## src/rtl/perf_monitor.sv

```systemverilog
// perf_monitor: N-core cycle/retire/branch counters plus MMIO console and finish sniffer.
// Ports: per-core pipeline events and dbus snoop in; registered counter read port; console FIFO out; done/fini/timeout/overflow flags.
module perf_monitor #(
  parameter int          NCORES     = 4,
  parameter int          CNT_W      = 64,
  parameter int          FIFO_DEPTH = 16,
  parameter bit          FINI_ALL   = 1'b1,
  parameter logic [31:0] FINI_CODE  = 32'h0002_0000,
  parameter int          TIMEOUT    = 0,
  localparam int         CW = (NCORES > 1) ? $clog2(NCORES) : 1
) (
  input  logic                 clk_i,
  input  logic                 rst_i,
  input  logic [NCORES-1:0]    exma_v_i,
  input  logic [NCORES-1:0]    stall_i,
  input  logic [NCORES-1:0]    stall_imem_i,
  input  logic [NCORES-1:0]    ctrl_tsfr_i,
  input  logic [NCORES-1:0]    br_misp_i,
  input  logic [NCORES-1:0]    dbus_wv_i,
  input  logic [32*NCORES-1:0] dbus_addr_i,
  input  logic [32*NCORES-1:0] dbus_wdata_i,
  input  logic                 rd_en_i,
  input  logic [CW-1:0]        rd_core_i,
  input  logic [1:0]           rd_ctr_i,
  output logic [CNT_W-1:0]     rd_data_o,
  output logic                 rd_vld_o,
  output logic                 char_vld_o,
  output logic [7:0]           char_o,
  output logic [CW-1:0]        char_core_o,
  input  logic                 char_rdy_i,
  output logic [NCORES-1:0]    done_o,
  output logic                 fini_o,
  output logic                 timeout_o,
  output logic                 overflow_o
);

  localparam int AW = $clog2(FIFO_DEPTH);
  localparam int EW = CW + 8;

  logic [CNT_W-1:0] mcycle;
  logic [CNT_W-1:0] minstret [NCORES];
  logic [CNT_W-1:0] br_pred  [NCORES];
  logic [CNT_W-1:0] br_misp  [NCORES];

  logic [NCORES-1:0] slot_v;
  logic [7:0]        slot_d [NCORES];
  logic [CW-1:0]     rr_ptr;

  logic [EW-1:0] mem [FIFO_DEPTH];
  logic [AW:0]   wp;
  logic [AW:0]   rp;

  logic [NCORES-1:0] cnt_en;
  logic [NCORES-1:0] mmio;
  logic [NCORES-1:0] fin_w;
  logic [NCORES-1:0] chr_w;
  logic [NCORES-1:0] drain;
  logic              win_v;
  logic [CW-1:0]     win;
  logic              full;
  logic              empty;
  logic              push;
  logic              pop;
  logic              fini_c;
  logic [CNT_W-1:0]  rd_sel;
  logic              addr_unused;

  // Only bit 31 of the address decodes MMIO space.
  assign addr_unused = ^dbus_addr_i;

  function automatic logic [CW-1:0] rr_idx(
    input logic [CW-1:0] base,
    input int            off
  );
    int s;
    s = int'(base) + off;
    if (s >= NCORES) s = s - NCORES;
    return CW'(s);
  endfunction

  always_comb begin
    cnt_en = '0;
    mmio   = '0;
    fin_w  = '0;
    chr_w  = '0;
    for (int c = 0; c < NCORES; c++) begin
      cnt_en[c] = !fini_o && !done_o[c] && !stall_imem_i[c];
      mmio[c]   = dbus_wv_i[c] && dbus_addr_i[32*c+31]
                  && !done_o[c] && !fini_o;
      fin_w[c]  = mmio[c]
                  && (dbus_wdata_i[32*c +: 32] == FINI_CODE);
      chr_w[c]  = mmio[c] && !fin_w[c];
    end
  end

  // Round-robin: first full slot at or after rr_ptr.
  always_comb begin
    win_v = 1'b0;
    win   = '0;
    for (int i = 0; i < NCORES; i++) begin
      if (!win_v && slot_v[rr_idx(rr_ptr, i)]) begin
        win_v = 1'b1;
        win   = rr_idx(rr_ptr, i);
      end
    end
  end

  assign empty = (wp == rp);
  assign full  = (wp[AW] != rp[AW])
                 && (wp[AW-1:0] == rp[AW-1:0]);
  assign pop   = !empty && char_rdy_i;
  assign push  = win_v && (!full || pop);

  always_comb begin
    drain = '0;
    if (push) drain[win] = 1'b1;
  end

  assign char_vld_o = !empty;
  assign {char_core_o, char_o} = empty ? '0 : mem[rp[AW-1:0]];

  assign fini_c = FINI_ALL ? (&done_o) : (|done_o);

  always_ff @(posedge clk_i) begin
    if (rst_i) begin
      mcycle    <= '0;
      timeout_o <= 1'b0;
      fini_o    <= 1'b0;
      done_o    <= '0;
      for (int c = 0; c < NCORES; c++) begin
        minstret[c] <= '0;
        br_pred[c]  <= '0;
        br_misp[c]  <= '0;
      end
    end else begin
      if (!fini_o) mcycle <= mcycle + CNT_W'(1);
      if (TIMEOUT != 0 && mcycle == CNT_W'(TIMEOUT - 1))
        timeout_o <= 1'b1;
      fini_o <= fini_o | fini_c;
      done_o <= done_o | fin_w;
      for (int c = 0; c < NCORES; c++) begin
        if (cnt_en[c] && exma_v_i[c]) begin
          if (!stall_i[c])
            minstret[c] <= minstret[c] + CNT_W'(1);
          if (ctrl_tsfr_i[c])
            br_pred[c] <= br_pred[c] + CNT_W'(1);
          if (ctrl_tsfr_i[c] && br_misp_i[c])
            br_misp[c] <= br_misp[c] + CNT_W'(1);
        end
      end
    end
  end

  // A slot drained this edge may refill from the same-cycle write.
  always_ff @(posedge clk_i) begin
    if (rst_i) begin
      slot_v     <= '0;
      rr_ptr     <= '0;
      overflow_o <= 1'b0;
      for (int c = 0; c < NCORES; c++) slot_d[c] <= '0;
    end else begin
      if (push)
        rr_ptr <= (int'(win) == NCORES - 1) ? '0 : win + CW'(1);
      for (int c = 0; c < NCORES; c++) begin
        if (chr_w[c] && (!slot_v[c] || drain[c])) begin
          slot_v[c] <= 1'b1;
          slot_d[c] <= dbus_wdata_i[32*c +: 8];
        end else begin
          if (drain[c]) slot_v[c] <= 1'b0;
          if (chr_w[c]) overflow_o <= 1'b1;
        end
      end
    end
  end

  always_ff @(posedge clk_i) begin
    if (push) mem[wp[AW-1:0]] <= {win, slot_d[win]};
  end

  always_ff @(posedge clk_i) begin
    if (rst_i) begin
      wp <= '0;
      rp <= '0;
    end else begin
      if (push) wp <= wp + (AW+1)'(1);
      if (pop)  rp <= rp + (AW+1)'(1);
    end
  end

  always_comb begin
    rd_sel = '0;
    if (int'(rd_core_i) < NCORES) begin
      case (rd_ctr_i)
        2'd0:    rd_sel = mcycle;
        2'd1:    rd_sel = minstret[rd_core_i];
        2'd2:    rd_sel = br_pred[rd_core_i];
        default: rd_sel = br_misp[rd_core_i];
      endcase
    end
  end

  always_ff @(posedge clk_i) begin
    if (rst_i) begin
      rd_vld_o  <= 1'b0;
      rd_data_o <= '0;
    end else begin
      rd_vld_o <= rd_en_i;
      if (rd_en_i) rd_data_o <= rd_sel;
    end
  end

endmodule

```

## config.mk

```make
export PLATFORM = ihp-sg13g2
export DESIGN_NAME = perf_monitor
export DESIGN_NICKNAME = d
export VERILOG_FILES = /design/src/rtl/perf_monitor.sv
export SDC_FILE = /design/constraint.sdc
export NUM_CORES = 2
export LEC_CHECK = 0
export ABC_AREA = 1
export BUFFER_PORTS_ARGS = -buffer_cell sg13g2_buf_2
export CAP_MARGIN = 20
export CORE_UTILIZATION = 61
export DETAILED_ROUTE_END_ITERATION = 16
export GPL_ROUTABILITY_DRIVEN = 0
export PLACE_DENSITY = 0.82
export SYNTH_ARGS = -nofsm -noshare
export SYNTH_HDL_FRONTEND = slang
export SYNTH_SLANG_ARGS = --single-unit
```

## constraint.sdc

```tcl
create_clock -name clk_i -period 2.98 [get_ports clk_i]
set_clock_uncertainty 0.05 [all_clocks]
set_input_delay 0.149 -clock clk_i [delete_from_list [all_inputs] [get_ports clk_i]]
set_output_delay 0.149 -clock clk_i [all_outputs]
set_load 0.02 [all_outputs]
```

==> metrics.txt <==
starting density of the core=0.617; Clock Sinks=1115; Critical Path Sink Type=register; commonest non-fill, non-tap cell in the layout=tiehi; cell-internal power=31.8 mW; crit path max fanout=3; Clock Latency Late Sink=0.42 ns; synthesized area per cell=13.8 um2; pin count of the biggest net entering global routing=17; Fillers=8026; CTS Root Cell=buf_16; Hold Path Depth=5; PnR worst setup slack=-0.425 ns; sequential power share=0.538; Residual DRC=0; PortBufs=245; Max Clk Rate=294 MHz; critical path required time=3.21 ns; Peak supply drop=13300 uV; Detail Route Antenna Nets=0; Clk pwr share=0.375; vias in the first global route=57400; Critical Path Start Type=register; initial antenna violation count=2; grt ovf=0; fin area=137000 um2; Core Region=184000 um2; clock tree buffer depth=4; max incr delay on CP=0.19 ns; CP Class=reg2reg; slowest CP cell=dfrbpq_2; max-fanout violation count=1; tapcell count=0; Inserted Clock Buffers=189; worst slew pin tran=0.588 ns; Comb power frac=0.087; #FFs+latches synth=1115; die area=218000 um2; CTS tree=done; die height=466 um; P_sw=7.50 mW; clk slew on worst S/H paths=0.02 ns; Die Wd=466 um; Finish-stage setup viols=20; Switching Fraction=0.191; Final nets=10400; r2r worst-path depth=39; worst hold slack=0.0910 ns; fin crit period=3.41 ns; RSZ-0062 raised after global routing=true; Worst Hold Class=in2reg; register area share after synthesis=0.481; Area Overhead vs Synth=20.3%; PD cells=288 nW/um2; Final Hold Vio Count=0; first-pass GRT wire length=414000 um; cell mode on critical path=buf_1; max cap viols=0; DP HPWL=219000 um; share of cells above drive strength 1=0.0883; GRT Resource Usage Total=0.161; drt first pass iters=5; io pins=371; Leakage=3780 nW; Via Count=63600; Row Count=113; Arr. time, crit path=3.63 ns; Ant. Diodes=0; Post-Syn Area=114000 um2; Warnings, synthesis=1; Synth cell types=38; failing checks=fanout limit, setup timing; Slew HR=0.766; Slew Viols, Final=0; placed cell areas=123000 um2; Main synth FF type=dfrbpq_1; crit share post-route=1.14; WL/cell=28.5 um; initial DRC count=5883; number of vias per cell=6.28; status=complete, but fails checks; final wirelength=289000 um; total number of H-tree levels=5; most frequent cells in the layout=tiehi (1115), dfrbpq_1 (1102), inv_1 (1006), buf_1 (924), a21oi_1 (912); post-synthesis cell count=8210
[per-layer routing]
layer / GRT usage / vias up / wire length [um]
Metal5: 0.00110 / - / 2010
Metal4: 0.0140 / 140 / 28800
Metal3: 0.257 / 3709 / 124000
Metal2: 0.383 / 29200 / 134000
Metal1: - / 30500 / -
[power groups by stage]
stage               Sequential [mW]  Combinational [mW]  Clock [mW]
floorplan                      21.2                2.09           0
global placement               21.3                3.12           0
detailed placement             21.3                3.21           0
CTS                            21.1                3.29        14.6
global route                   21.2                3.75        15.2
finish                         21.1                3.43        14.7
[worst paths after layout]
check	startpoint	endpoint	slack [ns]
setup / recovery	br_pred[1][0]$_SDFFCE_PN0P_	br_pred[1][2]$_SDFFCE_PN0P_	-0.43
hold / removal	char_rdy_i	register	0.09
setup reg to reg	br_pred[1][0]$_SDFFCE_PN0P_	br_pred[1][2]$_SDFFCE_PN0P_	-0.43
hold reg to reg	br_misp[2][60]$_SDFFCE_PN0P_	br_misp[2][60]$_SDFFCE_PN0P_	0.23
[kinds of logic after synthesis]
group           after synthesis  synth area share
simple gates               3381             0.252
compound gates             1870             0.153
buf+inv                    1755             0.101
flops                      1115             0.481
mux                          65            0.0104
xor+xnor                     22           0.00281
other cells                   2          0.000128
[worst max-delay path: cells and delay by family (launching register included)]
kind                   cells  cell delay [ns]
AO/OA/AOI/OAI              1             0.06
buffers and inverters     36             2.75
AND/OR/NAND/NOR            2             0.19
flip-flops                 1             0.19
[cell usage after synthesis, types with 17 or more instances]
cell type  number  area, um2
buf_2          43        390
buf_4          17        247
inv_2          27        196
nand2_1       946       6870
mux2_1         65       1180
nor3_1        529       4800
nor2_2         51        555
nor2b_1       100        907
a221oi_1       43        624
a21oi_1       919       8340
nand3_1       347       3150
inv_1        1013       5510
and2_1         46        417
dfrbpq_1     1115      54600
and3_1         42        533
a22oi_1        76        824
nor3_2         46        751
nand2_2        47        512
o21ai_1       819       7430
nor4_1        123       1340
nand3b_1       17        216
nand4_1       112       1220
buf_1         638       4630
nor2_1        911       6610
nand2b_1       42        381
[flip-flops by register name, indices dropped and copies added (netlist names), 2 cells and up, named ones only]
signal     flops
minstret     256
br_misp      256
slot_d        32
wp             5
mcycle        64
rd_data_o     64
rr_ptr         2
done_o         4
slot_v         4
br_pred      256
rp             5
mem          160
[layout make-up]
cell class	instances	area, um2	area share
multi-input cells	5338	48200	0.353
tie cells	1116	8100	0.0593
flip-flops and latches	1115	54600	0.400
repair buffers	1308	10800	0.0788
clock buffers	202	9160	0.0671
inverters	1042	5750	0.0421
[stage by stage]
step,setup WS (ns),util,cells,setup TNS [ns],power [mW]
CTS,0.00281,0.724,9797,0,39.1
global route,-0.559,0.742,10100,-12.39,40.1
detailed placement,-0.0448,0.670,9542,-0.125,24.5
floorplan,0.433,-,9324,0,23.3
global placement,0.0398,0.670,9542,0,24.4
finish,-0.425,0.742,10100,-1.84,39.3
[what timing repair did]
item / 4_1_cts / 5_1_grt
setup buffers: 3 / 325
hold buffers: 50 / 0
gates cloned: 0 / 0
pin swaps: 1 / 141
resized for setup: 5 / 199
endpoints found under the setup margin: 12 / 215
hold endpoints to repair: 48 / 0
No activity file was read; power rests on OpenSTA's default activity.
